`src/rtl/mac_pkg.sv`:
```
// Shared constants and state encoding for the MAC transmit path.
// Also used by the future RX FCS verifier.
package mac_pkg;

  localparam logic [31:0] CRC32_POLY    = 32'hEDB8_8320;
  localparam logic [31:0] CRC32_INIT    = 32'hFFFF_FFFF;
  localparam logic [7:0]  PREAMBLE_BYTE = 8'h55;
  localparam logic [7:0]  SFD_BYTE      = 8'hD5;

  typedef enum logic [3:0] {
    IDLE,
    PREAMBLE,
    PAYLOAD,
    PAD,
    FCS,
    UNDERRUN,
    TRUNC,
    DRAIN,
    IFG
  } tx_state_t;

endpackage

```
`src/rtl/mac_crc32_d8.sv`:
```
// Byte-wide reflected CRC32 next-state logic.
// Data bits are consumed LSB first.
module mac_crc32_d8
  import mac_pkg::*;
(
  input  logic [31:0] crc_in,
  input  logic [7:0]  data,
  output logic [31:0] crc_out
);

  always_comb begin
    crc_out = crc_in;
    for (int i = 0; i < 8; i++) begin
      crc_out = (crc_out >> 1) ^
                ((crc_out[0] ^ data[i]) ? CRC32_POLY : 32'h0);
    end
  end

endmodule

```
`src/rtl/mac_tx_framer.sv`:
```
// Ethernet TX framer: preamble, payload, pad, FCS and IFG
// onto a registered GMII-style byte stream.
module mac_tx_framer
  import mac_pkg::*;
#(
  parameter int PREAMBLE_LEN = 7,
  parameter int MIN_FRAME    = 60,
  parameter int MAX_FRAME    = 1514,
  parameter int IFG_BYTES    = 12,
  parameter bit CRC_APPEND   = 1'b1
) (
  input  logic        logic_clk,
  input  logic        logic_rst,
  input  logic [7:0]  mac_rnet_data_in,
  input  logic        mac_rnet_valid_in,
  output logic        mac_rnet_ready_out,
  input  logic        mac_rnet_last_in,
  output logic [7:0]  mac_tphy_data_out,
  output logic        mac_tphy_valid_out,
  output logic        mac_tphy_err_out,
  output logic [31:0] mac_tx_frames_out,
  output logic [15:0] mac_tx_errors_out
);

  localparam int CW = $clog2(MAX_FRAME + 1);
  localparam int IW = $clog2(IFG_BYTES + 1);
  localparam logic [CW-1:0] MAX_C = CW'(MAX_FRAME);
  localparam logic [3:0]    PRE_C = 4'(PREAMBLE_LEN);
  localparam logic [IW-1:0] IFG_C = IW'(IFG_BYTES - 1);

  if (MIN_FRAME > MAX_FRAME) begin : g_min_max
    $error("MIN_FRAME must not exceed MAX_FRAME");
  end
  if (PREAMBLE_LEN < 1 || PREAMBLE_LEN > 15) begin : g_pre
    $error("PREAMBLE_LEN must be 1..15");
  end
  if (IFG_BYTES < 1) begin : g_ifg
    $error("IFG_BYTES must be at least 1");
  end

  tx_state_t     state_q, state_d;
  logic [CW-1:0] cnt_q, cnt_d, cnt_inc;
  logic [31:0]   crc_q, crc_d, crc_nxt, crc_inv;
  logic [7:0]    crc_byte;
  logic [3:0]    pre_q, pre_d;
  logic [1:0]    fcs_q, fcs_d;
  logic [IW-1:0] ifg_q, ifg_d;
  logic          last_q, last_d;
  logic [7:0]    data_d;
  logic          valid_d, err_d;
  logic          frame_done, frame_err;
  logic          take;

  assign take     = mac_rnet_valid_in & mac_rnet_ready_out;
  assign cnt_inc  = cnt_q + 1'b1;
  assign crc_inv  = ~crc_q;
  assign crc_byte = (state_q == PAD) ? 8'h00 : mac_rnet_data_in;

  // Error/drain states keep swallowing input until the frame's last byte.
  assign mac_rnet_ready_out = (state_q == PAYLOAD) |
    ((state_q inside {UNDERRUN, TRUNC, DRAIN}) & ~last_q);

  mac_crc32_d8 u_crc (
    .crc_in  (crc_q),
    .data    (crc_byte),
    .crc_out (crc_nxt)
  );

  always_comb begin
    state_d    = state_q;
    cnt_d      = cnt_q;
    crc_d      = crc_q;
    pre_d      = pre_q;
    fcs_d      = fcs_q;
    ifg_d      = ifg_q;
    last_d     = last_q;
    data_d     = 8'h00;
    valid_d    = 1'b0;
    err_d      = 1'b0;
    frame_done = 1'b0;
    frame_err  = 1'b0;
    unique case (state_q)
      IDLE: begin
        if (mac_rnet_valid_in) begin
          state_d = PREAMBLE;
          data_d  = PREAMBLE_BYTE;
          valid_d = 1'b1;
          pre_d   = 4'd1;
        end
      end
      PREAMBLE: begin
        valid_d = 1'b1;
        if (pre_q < PRE_C) begin
          data_d = PREAMBLE_BYTE;
          pre_d  = pre_q + 1'b1;
        end else begin
          data_d  = SFD_BYTE;
          state_d = PAYLOAD;
        end
      end
      PAYLOAD: begin
        valid_d = 1'b1;
        if (cnt_q == MAX_C) begin
          err_d     = 1'b1;
          frame_err = 1'b1;
          state_d   = TRUNC;
          last_d    = take & mac_rnet_last_in;
        end else if (mac_rnet_valid_in) begin
          data_d = mac_rnet_data_in;
          crc_d  = crc_nxt;
          cnt_d  = cnt_inc;
          if (mac_rnet_last_in) begin
            if (int'(cnt_inc) < MIN_FRAME) begin
              state_d = PAD;
            end else if (CRC_APPEND) begin
              state_d = FCS;
            end else begin
              state_d    = IFG;
              frame_done = 1'b1;
            end
          end
        end else begin
          err_d     = 1'b1;
          frame_err = 1'b1;
          state_d   = UNDERRUN;
        end
      end
      PAD: begin
        valid_d = 1'b1;
        crc_d   = crc_nxt;
        cnt_d   = cnt_inc;
        if (int'(cnt_inc) >= MIN_FRAME) begin
          if (CRC_APPEND) begin
            state_d = FCS;
          end else begin
            state_d    = IFG;
            frame_done = 1'b1;
          end
        end
      end
      FCS: begin
        valid_d = 1'b1;
        data_d  = crc_inv[{fcs_q, 3'b000} +: 8];
        fcs_d   = fcs_q + 1'b1;
        if (fcs_q == 2'd3) begin
          state_d    = IFG;
          frame_done = 1'b1;
        end
      end
      UNDERRUN, TRUNC: begin
        state_d = DRAIN;
        if (take & mac_rnet_last_in) last_d = 1'b1;
      end
      DRAIN: begin
        if (last_q | (take & mac_rnet_last_in)) state_d = IFG;
      end
      IFG: begin
        ifg_d = ifg_q + 1'b1;
        if (ifg_q == IFG_C) begin
          state_d = IDLE;
          ifg_d   = '0;
          cnt_d   = '0;
          crc_d   = CRC32_INIT;
          last_d  = 1'b0;
        end
      end
      default: state_d = IDLE;
    endcase
  end

  always_ff @(posedge logic_clk) begin
    if (logic_rst) begin
      state_q            <= IDLE;
      cnt_q              <= '0;
      crc_q              <= CRC32_INIT;
      pre_q              <= '0;
      fcs_q              <= '0;
      ifg_q              <= '0;
      last_q             <= 1'b0;
      mac_tphy_data_out  <= 8'h00;
      mac_tphy_valid_out <= 1'b0;
      mac_tphy_err_out   <= 1'b0;
      mac_tx_frames_out  <= '0;
      mac_tx_errors_out  <= '0;
    end else begin
      state_q            <= state_d;
      cnt_q              <= cnt_d;
      crc_q              <= crc_d;
      pre_q              <= pre_d;
      fcs_q              <= fcs_d;
      ifg_q              <= ifg_d;
      last_q             <= last_d;
      mac_tphy_data_out  <= data_d;
      mac_tphy_valid_out <= valid_d;
      mac_tphy_err_out   <= err_d;
      if (frame_done) mac_tx_frames_out <= mac_tx_frames_out + 32'd1;
      if (frame_err && mac_tx_errors_out != 16'hFFFF) begin
        mac_tx_errors_out <= mac_tx_errors_out + 16'd1;
      end
    end
  end

endmodule
```
`config.mk`:
```
export PLATFORM = asap7
export DESIGN_NAME = mac_tx_framer
export DESIGN_NICKNAME = d
export VERILOG_FILES = /design/src/rtl/mac_pkg.sv /design/src/rtl/mac_crc32_d8.sv /design/src/rtl/mac_tx_framer.sv
export SDC_FILE = /design/constraint.sdc
export NUM_CORES = 1
export LEC_CHECK = 0
export BUFFER_PORTS_ARGS = -buffer_cell BUFx2_ASAP7_75t_R
export CORE_MARGIN = 1
export CORE_UTILIZATION = 30
export CORNER = BC
export CTS_BUF_LIST = BUFx16f_ASAP7_75t_R
export CTS_CLUSTER_SIZE = 20
export DETAILED_ROUTE_END_ITERATION = 6
export GPL_TIMING_DRIVEN = 0
export SLEW_MARGIN = 20
export SYNTH_ARGS = -nofsm -noshare
export SYNTH_HDL_FRONTEND = slang
export SYNTH_HIERARCHICAL = 1
export SYNTH_MINIMUM_KEEP_SIZE = 0
export SYNTH_SLANG_ARGS = --single-unit
```
`constraint.sdc`:
```
# times in ps, capacitances in fF
create_clock -name logic_clk -period 270 [get_ports logic_clk]
set_clock_uncertainty 15 [all_clocks]
set_input_delay 40.5 -clock logic_clk [delete_from_list [all_inputs] [get_ports logic_clk]]
set_output_delay 40.5 -clock logic_clk [all_outputs]
set_load 1 [all_outputs]
```
==> implementation parameters, run 1 <==
Parameter                              Value

Power
  Peak VDD IR ... 7.79 mV
  Final total power ... 3.89 mW
  Cell leakage power ... just under 90 nW
  Pwr/cell area ... about 31000 nW/um2

Timing
  Max Slew Vio Count ... 0
  Tmin final ... 287 ps
  Slew headroom ... 78.5%
  Tcrit/Tclk final ... 106%
  Fmax ... 3.49 GHz
  Count of endpoints failing setup in the final report ... 24
  Final count of hold timing violations ... 0
  Worst hold-check slack ... 5.46 ps
  Unrepaired setup endpoints after global routing ... yes
  Transition time of the tightest slew-check pin ... 68.8 ps
  Final worst-path setup slack ... -16.9 ps

Global route
  GRT Util Overall ... 6.77%
  Largest net degree at the start of global routing ... 17
  First-pass GRT wire length ... between 3 and 4 mm
  Gr ovfl total ... 0
  Via count of the first global-routing pass ... 6919

Yosys
  Register area share after synthesis ... 33.4%
  Gate Count Post-Synth ... 820
  Share of synthesized flip-flops with an asynchronous set or reset ... 0%
  Post-synthesis instance area ... 101 um2
  Net count after synthesis ... approximately 830
  Yosys warning total ... 33
  Distinct cells, synth ... 36
  Synth Register Bits ... 116
  Mean cell area of the mapped netlist ... 0.124 um2
  Commonest register cell after synthesis ... DFFHQNx1

Cells and area
  Area growth, synth to finish ... 21.8%
  Fraction of final layout cells with drive strength greater than 1 ... 39.2%
  N_diodes ... 0
  Layout fillers ... 1578
  Area of all placed cells without fillers ... 124 um2
  Final core utilization ... 37.3%
  Number of nets in the finished design ... between 900 and 1000

Clocking
  CTS root buffer ... BUFx16f
  CTS Buf Count ... 17
  Hold-fix buffers at CTS ... 0
  Clock transition at the registers of the reported paths ... slightly below 9 ps
  Clk Latency, worst-skew pair ... 48 ps
  Number of sinks on the clock net ... 116
  Depth of the CTS H-tree ... 4
  Buffer levels on the longest clock path ... 2
  Clock tree from TritonCTS ... built

Drt
  Detailed-route wire length per cell ... 2.06 um
  Mean number of vias per cell ... 6.73
  Via count ... 7453
  Post-detailed-routing wire length ... about 2.3 mm
  Detailed Routing Iterations Pass 1 ... 4
  DRC violations left ... 0
  Routed Antenna Nets ... 0
  Number of design-rule violations left by the first detailed-router iteration ... 99

Placement
  Detailed placer's ending HPWL ... 1.62 mm
  Count of buffers from port buffering ... 68
  Final RePlAce weighted congestion ... 0.566
  Area after detailed placement ... 111 um2

Critical path
  Largest fanout on the critical path ... 9
  Crit. End Element ... register
  Class of the most critical setup path ... reg -> reg
  Arrival time of the worst setup path ... between 300 and 400 ps
  Launching element type of the critical path ... register
  Critical Path RT ... around 300 ps

Floorplan
  Cell row count ... 67
  Height of the die ... 20.4 um
  Die outline area ... roughly 420 um2
  Initial Utilization ... 30.6%
  Die W ... 20.4 um
  I/O pin total ... between 70 and 80
  Core area ... 331 um2

Hold path
  Worst min-delay path class ... in -> reg

Job
  # Max-Cap Violations ... 0

Outcome
  Failing checks ... negative setup slack
  Status ... finished with violations
-- Yosys cell counts, drive strengths merged (5+ instances only) --
| library cell | instances | share of area [%] |
|---|---|---|
| AO32 | 6 | 0.69 |
| OR2 | 16 | 1.4 |
| AND3 | 30 | 2.6 |
| XOR2 | 6 | 0.98 |
| NOR2 | 17 | 1.5 |
| OA211 | 12 | 1.4 |
| NOR3 | 6 | 0.95 |
| OAI21 | 17 | 2.0 |
| OR3 | 60 | 5.2 |
| AOI211 | 9 | 1.6 |
| AND4 | 15 | 1.5 |
| AO21 | 89 | 7.7 |
| BUF | 47 | 3.6 |
| OA21 | 16 | 1.6 |
| INV | 128 | 5.5 |
| AO221 | 5 | 0.72 |
| AND2 | 52 | 4.5 |
| DFFHQN | 116 | 33 |
| XNOR2 | 91 | 15 |
| AOI21 | 9 | 1.0 |
| OR4 | 19 | 1.9 |
| OR5 | 17 | 2.0 |
| NAND2 | 27 | 2.3 |
-- path summary, 6_finish.rpt --
check	end	startpoint	slack, ps	depth (start not counted)
worst max-delay path	crc_q[26]	state_q[3]	-17	12
worst min-delay path	mac_tphy_data_out[3]	mac_rnet_data_in[3]	5	3
worst max register to register	crc_q[26]	state_q[3]	-17	12
worst min register to register	pre_q[3]	pre_q[3]	22	1
-- per-stage QoR --
step	cells	setup TNS (ps)	worst slack, ps
6_report	1108	-230	-16.9
5_1_grt	1108	-364	-22.0
4_1_cts	1094	-217	-15.1
3_5_place_dp	1022	-803	-37.9
3_3_place_gp	1022	-780	-37.4
2_1_floorplan	820	-176	-16.3
-- final cells by class --
| class | instances | area, um2 | share of cell area, % |
|---|---|---|---|
| multi-input combinational | 529 | 58.8 | 47.6 |
| sequential | 116 | 33.9 | 27.4 |
| timing repair buffer | 123 | 10.0 | 8.12 |
| clock buffer | 21 | 6.74 | 5.45 |
| inverter | 128 | 5.60 | 4.53 |
| tap | 134 | 3.91 | 3.16 |
| buffer | 46 | 3.81 | 3.08 |
| clock inverter | 11 | 0.787 | 0.637 |
-- kinds of logic after synthesis --
kind of cell	count (synthesis)	share of synthesized area (%)
adders and majority gates	1	0.129
DFF	116	33.4
and+or+nand+nor	263	24.3
buffers and inverters	175	9.07
xor gates and xnor gates	97	15.7
AOI/OAI and AO/OA	168	17.4
-- sequential cells by signal, indices dropped and copies added, names as in the netlist --
| register | flops |
|---|---|
| fcs_q | 2 |
| ifg_q | 4 |
| last_q | 1 |
| mac_tx_errors_out | 16 |
| crc_q | 32 |
| mac_tphy_err_out | 1 |
| cnt_q | 11 |
| state_q | 4 |
| pre_q | 4 |
| mac_tx_frames_out | 32 |
| mac_tphy_valid_out | 1 |
| mac_tphy_data_out | 8 |
-- report_power, final --
part	switching, mW	total [mW]	internal, mW
clock	0.351	1.07	0.724
sequential	0.0524	0.877	0.824
combinational	0.814	1.94	1.12
total	1.22	3.89	2.67
-- critical path, cell delays in order, from the launching register on --
cell	delay, ps
DFFHQNx1	38
BUFx6f	15
NAND2x2	6
OR3x1	23
BUFx6f	16
AND2x4	16
XNOR2x2	25
XNOR2x2	33
BUFx6f	16
XOR2x1	20
XNOR2x1	18
OR3x1	19
AO21x1	15
-- per-layer routing --
metal | track usage [%] | vias up | wire length (um)
M7 | 0 | - | 0
M1 | - | 2994 | -
M5 | 1.84 | 2 | 71
M2 | 15.9 | 4023 | 913
M6 | 0 | 0 | 3
M3 | 13.4 | 362 | 1110
M4 | 1.78 | 72 | 186
-- repair_timing --
item	4_1_cts	5_1_grt
pin swaps	22	17
setup endpoints to repair	53	52
setup buffers	39	15
resized for setup	12	7
cloned	1	0
-- cell usage in the layout (no fill, tap or decap), types with 12 or more instances in the layout --
cell,Yosys,layout
XNOR2x2,70,70
OR4x1,19,19
BUFx3,2,56
OAI21x1,17,17
AND2x2,51,47
NAND2x1,27,24
OR5x1,16,16
BUFx16f,0,21
NOR2x1,17,17
AO21x1,89,89
OA211x2,12,12
XNOR2x1,21,21
OR3x1,60,58
AND4x1,15,15
BUFx2,43,103
OR2x2,16,16
OA21x2,16,16
DFFHQNx1,116,114
INVx1,128,129
AND3x1,30,30
(Power assumes the default switching activity.)
==> run 2, diff against run 1 <==
--- a/config.mk
+++ b/config.mk
@@ -16,6 +16,4 @@
 export SLEW_MARGIN = 20
 export SYNTH_ARGS = -nofsm -noshare
 export SYNTH_HDL_FRONTEND = slang
-export SYNTH_HIERARCHICAL = 1
-export SYNTH_MINIMUM_KEEP_SIZE = 0
 export SYNTH_SLANG_ARGS = --single-unit
==> run 2 against run 1 <==
The run still ends with negative setup slack unresolved. Sequential power up 4.3%. Clock power about the same. Synthesized cell count down 6.6%. Routed wire length down 2.0%. Largest power group unchanged.
==> implementation parameters, run 2 <==
Parameter                              Value

Critical path
  Worst path top cell family by delay ... simple AND/OR/NAND/NOR gates (was XOR/XNOR gates)
  Arrival time of the worst setup path ... 329 ps (was 313 ps)
  Slowest CP cell ... DFFHQNx2 (was DFFHQNx1)
  Most repeated library cell on the critical path ... OR5x1 (was BUFx6f)
  Largest stage delay on the critical path ... 43 ps (was 38 ps)
  Largest fanout on the critical path ... 5 (was 9)
  Launching element type of the critical path ... register (unchanged)
  Critical Path RT ... 295 ps (was 296 ps)
  Critical path buffers and inverters ... 0 (was 3)
  Crit. End Element ... register (unchanged)
  Class of the most critical setup path ... reg -> reg (unchanged)
  Critical path, cell by cell ... OR2x6 -> OR5x1 -> OR5x1 -> OR5x1 -> OR5x1 -> OR5x1 -> XNOR2x1 -> AND2x2 (was BUFx6f -> NAND2x2 -> OR3x1 -> BUFx6f -> AND2x4 -> XNOR2x2 -> XNOR2x2 -> BUFx6f -> XOR2x1 -> XNOR2x1 -> OR3x1 -> AO21x1)

Cells and area
  N_diodes ... 0 (unchanged)
  Final core utilization ... 37.6% (was 37.3%)
  Commonest non-fill, non-tap cells in the layout ... DFFHQNx1, INVx1, BUFx2 (was INVx1, DFFHQNx1, BUFx2)
  Area taken by flip-flops and latches ... 33.9 um2 (unchanged)
  Fraction of final layout cells with drive strength greater than 1 ... 46.0% (was 39.2%)
  Post-Layout Cell Count ... 1056 (was 1108)
  Number of nets in the finished design ... 923 (was 973)
  Area growth, synth to finish ... 23.9% (was 21.8%)
  Largest registers ranked by flip-flop count ... crc_q (32), mac_tx_frames_out (32), mac_tx_errors_out (16) (unchanged)
  Most common library cell in the layout ignoring fill and taps ... DFFHQNx1 (was INVx1)
  Layout fillers ... 1510 (was 1578)
  Multi-input logic area ... 56.9 um2 (was 58.8 um2)

Power
  Switching component of the power ... 1.20 mW (was 1.22 mW)
  Peak VDD IR ... 11.4 mV (was 7.79 mV)
  Pwr/cell area ... 33300 nW/um2 (was 31500 nW/um2)
  Cell leakage power ... 88.0 nW (was 87.7 nW)
  P_int ... 2.82 mW (was 2.67 mW)
  Clk pwr share ... 27.5% (was 27.7%)
  Combinational Power Share ... 49.7% (was 49.8%)
  Final total power ... 4.01 mW (was 3.89 mW)
  Sequential group share of total power ... 22.8% (was 22.6%)
  Switch share ... 29.8% (was 31.3%)

Timing
  Tmin final ... 304 ps (was 287 ps)
  Total negative slack ... -289 ps (was -230 ps)
  Final worst-path setup slack ... -34.1 ps (was -16.9 ps)
  Transition time of the tightest slew-check pin ... 53.5 ps (was 68.8 ps)
  Count of endpoints failing setup in the final report ... 26 (was 24)
  Tcrit/Tclk final ... 113% (was 106%)
  Max Slew Vio Count ... 0 (unchanged)
  Final count of hold timing violations ... 0 (unchanged)
  Fmax ... 3.29 GHz (was 3.49 GHz)
  Slew headroom ... 83.3% (was 78.5%)
  Unrepaired setup endpoints after global routing ... yes (unchanged)

Yosys
  Net count after synthesis ... 778 (was 832)
  Leading area contributor after synthesis ... DFFHQNx1 (unchanged)
  Mean cell area of the mapped netlist ... 0.127 um2 (was 0.124 um2)
  Synth area leaders ... DFFHQNx1, XNOR2x2, NAND2x1 (was DFFHQNx1, XNOR2x2, AO21x1)
  List of most frequent post-synthesis cells ... DFFHQNx1, INVx1, XNOR2x2 (was INVx1, DFFHQNx1, AO21x1)
  Register area share after synthesis ... 34.8% (was 33.4%)
  Area share of the largest cell type after synthesis ... 34.8% (was 33.4%)
  Share of synthesized flip-flops with an asynchronous set or reset ... 0% (unchanged)
  Yosys warning total ... 1 (was 33)
  Gate Count Post-Synth ... 766 (was 820)
  Cell with the most instances after synthesis ... DFFHQNx1 (was INVx1)
  Post-synthesis instance area ... 97.3 um2 (was 101 um2)
  Commonest register cell after synthesis ... DFFHQNx1 (unchanged)
  Distinct cells, synth ... 29 (was 36)
  Synth Register Bits ... 116 (unchanged)

Clocking
  Clk Latency, worst-skew pair ... 51 ps (was 48 ps)
  Clock transition at the registers of the reported paths ... 9 ps (about the same)
  CTS root buffer ... BUFx16f (unchanged)
  Clock tree from TritonCTS ... built (unchanged)
  Depth of the CTS H-tree ... 4 (unchanged)
  Hold-fix buffers at CTS ... 0 (unchanged)
  Number of sinks on the clock net ... 116 (unchanged)
  Buffer levels on the longest clock path ... 2 (unchanged)
  CTS Buf Count ... 17 (unchanged)

Job
  # Max-Cap Violations ... 0 (unchanged)

Hold path
  Worst min-delay path class ... in -> reg (unchanged)

Drt
  Post-detailed-routing wire length ... 2.24 mm (was 2.28 mm)
  Via count ... 7228 (was 7453)
  Mean number of vias per cell ... 6.84 (was 6.73)
  Number of design-rule violations left by the first detailed-router iteration ... 108 (was 99)
  DRC violations left ... 0 (unchanged)
  Detailed-route wire length per cell ... 2.12 um (was 2.06 um)
  Detailed Routing Iterations Pass 1 ... 4 (unchanged)
  Routed Antenna Nets ... 0 (unchanged)

Floorplan
  Die W ... 20.0 um (was 20.4 um)
  Cell row count ... 66 (was 67)
  Initial Utilization ... 30.4% (was 30.6%)
  Core area ... 320 um2 (was 331 um2)
  Die outline area ... 400 um2 (was 415 um2)
  I/O pin total ... 71 (unchanged)
  Height of the die ... 20.0 um (was 20.4 um)

Placement
  Final RePlAce weighted congestion ... 0.571 (was 0.566)
  Detailed placer's ending HPWL ... 1.55 mm (was 1.62 mm)
  Placed instance count ... 967 (was 1022)
  Count of buffers from port buffering ... 69 (was 68)

Global route
  Gr ovfl total ... 0 (unchanged)
  Via count of the first global-routing pass ... 6472 (was 6919)
  First-pass GRT wire length ... 3.39 mm (was 3.55 mm)
  M3 Resource Use GR ... 13.0% (was 13.4%)
  Most used routing layer ... M2 (unchanged)
  Largest net degree at the start of global routing ... 17 (unchanged)
  M4 routing resource usage after global routing ... 1.61% (was 1.78%)
  GRT Util Overall ... 6.69% (was 6.77%)
  M2 Use GR ... 15.7% (was 15.9%)

Outcome
  Failing checks ... negative setup slack (unchanged)
  Status ... finished with violations (unchanged)
run 2: changes by cell type after synthesis, moves of 8 or more:
cell / change
AO21x1: -47
OR5x1: -8
OR3x1: -16
XNOR2x1: -19
XNOR2x2: +15
AND3x1: +12
OA211x2: +11
NAND2x1: +40
BUFx2: -9
AO22x1: +18
XOR2x2: +8
INVx1: -26
run 2: worst paths after layout:
check	startpoint	endpoint	slack, ps	cells after the start
min	mac_rnet_data_in[1]	mac_tphy_data_out[1]	6	3
max reg2reg	fcs_q[1]	mac_tx_frames_out[31]	-34	8
max	fcs_q[1]	mac_tx_frames_out[31]	-34	8
min reg2reg	pre_q[3]	pre_q[3]	24	1
run 2: kinds of logic after synthesis:
kind of cell	share of synthesized area [%]
flops	34.8
simple gates	25.5
buf+inv	7.28
xor+xnor	16.3
compound gates	16.0
fa+ha+maj	0.135
run 2: stage by stage:
stage	area [um2]	setup slack, ps	hold slack (ps)
finish	121	-34.1	6.45
global route	121	-39.8	4.52
CTS	119	-49.9	4.06
detailed placement	106	-91.1	23.8
global placement	106	-90.6	23.7
floorplan	97.6	-61.5	22.5
run 2: power groups by stage:
stage | clock network [mW] | logic, mW | registers [mW]
global placement | 0 | 1.75 | 0.933
CTS | 1.11 | 1.92 | 0.914
finish | 1.10 | 1.99 | 0.915
detailed placement | 0 | 1.75 | 0.932
floorplan | 0 | 1.59 | 0.919
global route | 1.14 | 2.05 | 0.919
run 2: worst min-delay path, cell delays in order:
cell and delay, ps:
BUFx2 12, AO21x1 14, AND2x2 13
run 2: area by class of cell:
type                       instances  area share (%)
multi-input combinational        513            47.2
clock inverter                    10           0.738
timing repair buffer             128            8.96
buffer                            33            2.20
sequential                       116            28.1
clock buffer                      22            5.86
tap                              132            3.19
inverter                         102            3.73
run 2: layer usage:
layer	vias up	wire (um)
M2	3984	940
M5	2	76
M3	336	1070
M6	0	0
M7	-	0
M4	71	156
M1	2835	-
run 2: timing repair:
item | in CTS | in global routing
hold endpoints to repair | 0 | 0
resized for setup | 24 | 17
setup endpoints to repair | 61 | 61
setup buffers | 47 | 12
pin swaps | 60 | 35
==> run 3, diff against run 2 <==
==> constraint.sdc (replaced) <==
# times in ps, capacitances in fF
create_clock -name logic_clk -period 280 [get_ports logic_clk]
set_clock_uncertainty 15 [all_clocks]
set_input_delay 42 -clock logic_clk [delete_from_list [all_inputs] [get_ports logic_clk]]
set_output_delay 42 -clock logic_clk [all_outputs]
set_load 1 [all_outputs]
==> run 3 against run 2 <==
The flow still finishes with violations (negative setup slack). Routed wire length decreased by 2.7%. Fmax up 0.20%. Combinational power fell by 8%. Setup slack improved by 11 ps. Critical endpoint unchanged. Register-to-register slack improved by 11 ps. Die area did not move. Worst hold slack gained 1.7 ps. Utilization is 0.75 points lower.
==> implementation parameters, run 3 (synthesized netlist as in run 2, its figures left out) <==
Parameter                              Value

Outcome
  Status ... finished with violations (unchanged)
  Failing checks ... negative setup slack (unchanged)

Drt
  M4 routed wirelength ... 157 um (was 156 um)
  Routed Antenna Nets ... 0 (unchanged)
  M3 WL post-DR ... 1.06 mm (was 1.07 mm)
  M2 WL ... 885 um (was 940 um)
  Detailed Routing Iterations Pass 1 ... 2 (was 4)
  Detailed-route wire length per cell ... 2.08 um (was 2.12 um)
  Post-detailed-routing wire length ... 2.18 mm (was 2.24 mm)
  Number of design-rule violations left by the first detailed-router iteration ... 147 (was 108)
  Mean number of vias per cell ... 6.84 (about the same)
  Via count ... 7157 (was 7228)
  DRC violations left ... 0 (unchanged)

Timing
  Fmax ... 3.30 GHz (was 3.29 GHz)
  Final count of hold timing violations ... 0 (unchanged)
  Unrepaired setup endpoints after global routing ... yes (unchanged)
  Max Slew Vio Count ... 0 (unchanged)
  Final worst-path setup slack ... -23.5 ps (was -34.1 ps)
  Slew headroom ... 83.5% (was 83.3%)
  Tcrit/Tclk final ... 108% (was 113%)
  Transition time of the tightest slew-check pin ... 52.8 ps (was 53.5 ps)
  Count of endpoints failing setup in the final report ... 19 (was 26)
  Worst hold-check slack ... 8.11 ps (was 6.45 ps)
  Tmin final ... 303 ps (was 304 ps)

Cells and area
  Most common library cell in the layout ignoring fill and taps ... DFFHQNx1 (unchanged)
  Post-Layout Cell Count ... 1046 (was 1056)
  Area growth, synth to finish ... 21.4% (was 23.9%)
  Commonest non-fill, non-tap cells in the layout ... DFFHQNx1, INVx1, BUFx2 (unchanged)
  N_diodes ... 0 (unchanged)
  Number of nets in the finished design ... 914 (was 923)
  Fraction of final layout cells with drive strength greater than 1 ... 44.4% (was 46.0%)
  Final core utilization ... 36.9% (was 37.6%)
  Largest registers ranked by flip-flop count ... crc_q (32), mac_tx_frames_out (32), mac_tx_errors_out (16) (unchanged)
  Area of all placed cells without fillers ... 118 um2 (was 121 um2)

Hold path
  Worst min-delay path class ... in -> reg (unchanged)

Critical path
  Crit. End Element ... register (unchanged)
  Arrival time of the worst setup path ... 328 ps (was 329 ps)
  Most repeated library cell on the critical path ... OR5x1 (unchanged)
  Class of the most critical setup path ... reg -> reg (unchanged)
  Slowest CP cell ... DFFHQNx2 (unchanged)
  Largest stage delay on the critical path ... 43 ps (about the same)
  Critical path, cell by cell ... OR2x6 -> OR5x1 -> OR5x1 -> OR5x1 -> OR5x1 -> OR5x1 -> XNOR2x1 -> AND2x2 (unchanged)
  Largest fanout on the critical path ... 5 (unchanged)
  Critical Path RT ... 304 ps (was 295 ps)
  Launching element type of the critical path ... register (unchanged)

Global route
  Gr ovfl total ... 0 (unchanged)
  Via count of the first global-routing pass ... 6249 (was 6472)
  Largest net degree at the start of global routing ... 17 (unchanged)
  First-pass GRT wire length ... 3.26 mm (was 3.39 mm)
  GRT Util Overall ... 6.41% (was 6.69%)

Job
  # Max-Cap Violations ... 0 (unchanged)

Power
  Switch share ... 30.2% (was 29.8%)
  Clk pwr share ... 25.9% (was 27.5%)
  Final total power ... 3.68 mW (was 4.01 mW)
  Cell leakage power ... 85.3 nW (was 88.0 nW)
  Sequential group share of total power ... 24.0% (was 22.8%)
  Peak VDD IR ... 10.6 mV (was 11.4 mV)
  Switching component of the power ... 1.11 mW (was 1.20 mW)
  Combinational Power Share ... 50.1% (was 49.7%)
  P_int ... 2.57 mW (was 2.82 mW)
  Pwr/cell area ... 31100 nW/um2 (was 33300 nW/um2)

Clocking
  CTS Buf Count ... 17 (unchanged)
  Buffer levels on the longest clock path ... 2 (unchanged)
  Clock transition at the registers of the reported paths ... 8 ps (was 9 ps)
  Number of sinks on the clock net ... 116 (unchanged)
  Clk Latency, worst-skew pair ... 47 ps (was 51 ps)
  Hold-fix buffers at CTS ... 0 (unchanged)
  Clock tree from TritonCTS ... built (unchanged)
  CTS root buffer ... BUFx16f (unchanged)
  Depth of the CTS H-tree ... 4 (unchanged)

Floorplan
  Die outline area ... 400 um2 (unchanged)
  Die W ... 20.0 um (unchanged)
  Height of the die ... 20.0 um (unchanged)
  Cell row count ... 66 (unchanged)
  Initial Utilization ... 30.4% (unchanged)
  Core area ... 320 um2 (unchanged)
  I/O pin total ... 71 (unchanged)

Placement
  Area after detailed placement ... 106 um2 (about the same)
  Placed instance count ... 967 (unchanged)
  Detailed placer's ending HPWL ... 1.56 mm (was 1.55 mm)
  Count of buffers from port buffering ... 69 (unchanged)
  Final RePlAce weighted congestion ... 0.574 (was 0.571)
## run 3: changes by cell type in the layout (fill, tap and decap cells not counted), sizes merged
cell and delta:
CKINVDC -1, INV +3, BUF -12
## run 3: cell type report
type / instances / area, um2
clock inverter: 12 / 0.773
sequential: 116 / 33.9
inverter: 102 / 4.48
multi-input combinational: 513 / 56.9
clock buffer: 19 / 6.09
buffer: 34 / 2.73
tap: 132 / 3.85
timing repair buffer: 118 / 9.48
fill: 1539 / 202
## run 3: what timing repair did
item | CTS | global route
resized for setup | 14 | 9
setup endpoints to repair | 31 | 32
setup buffers | 25 | 23
pin swaps | 27 | 38
cloned | 0 | 1
## run 3: routing by layer
layer,up-vias,GRT usage [%],share of wire [%]
M6,0,0,0
M3,330,12.6,49
M4,70,1.38,7.2
M5,0,2.34,3.3
M7,-,0,0
M2,3941,14.9,41
M1,2816,-,-
## run 3: metrics by stage
stage	worst slack (ps)	setup TNS [ps]
final	-23.5	-157
after global routing	-33.3	-263
after CTS	-41.0	-258
after detailed placement	-79.2	-727
after global placement	-79.2	-732
after floorplan	-51.6	-267
## run 3: final timing paths
kind | slack, ps | end | cells after the start | start
worst max-delay path | -23 | mac_tx_frames_out[31] | 8 | fcs_q[1]
worst min-delay path | 8 | crc_q[0] | 2 | logic_rst
worst min register to register | 24 | pre_q[3] | 1 | pre_q[3]
worst max register to register | -23 | mac_tx_frames_out[31] | 8 | fcs_q[1]
## run 3: power by group through the flow
stage,combinational (mW),sequential (mW),clock [mW]
floorplan,1.53,0.886,0
global placement,1.69,0.899,0
detailed placement,1.69,0.899,0
CTS,1.76,0.884,0.961
global route,1.89,0.888,0.984
finish,1.84,0.884,0.953
## run 3: critical path, delay by kind of cell, from the launching register on
kind / cells / cell delay [ps]
AND/OR/NAND/NOR: 7 / 219
flip-flops: 1 / 43
XOR/XNOR: 1 / 18
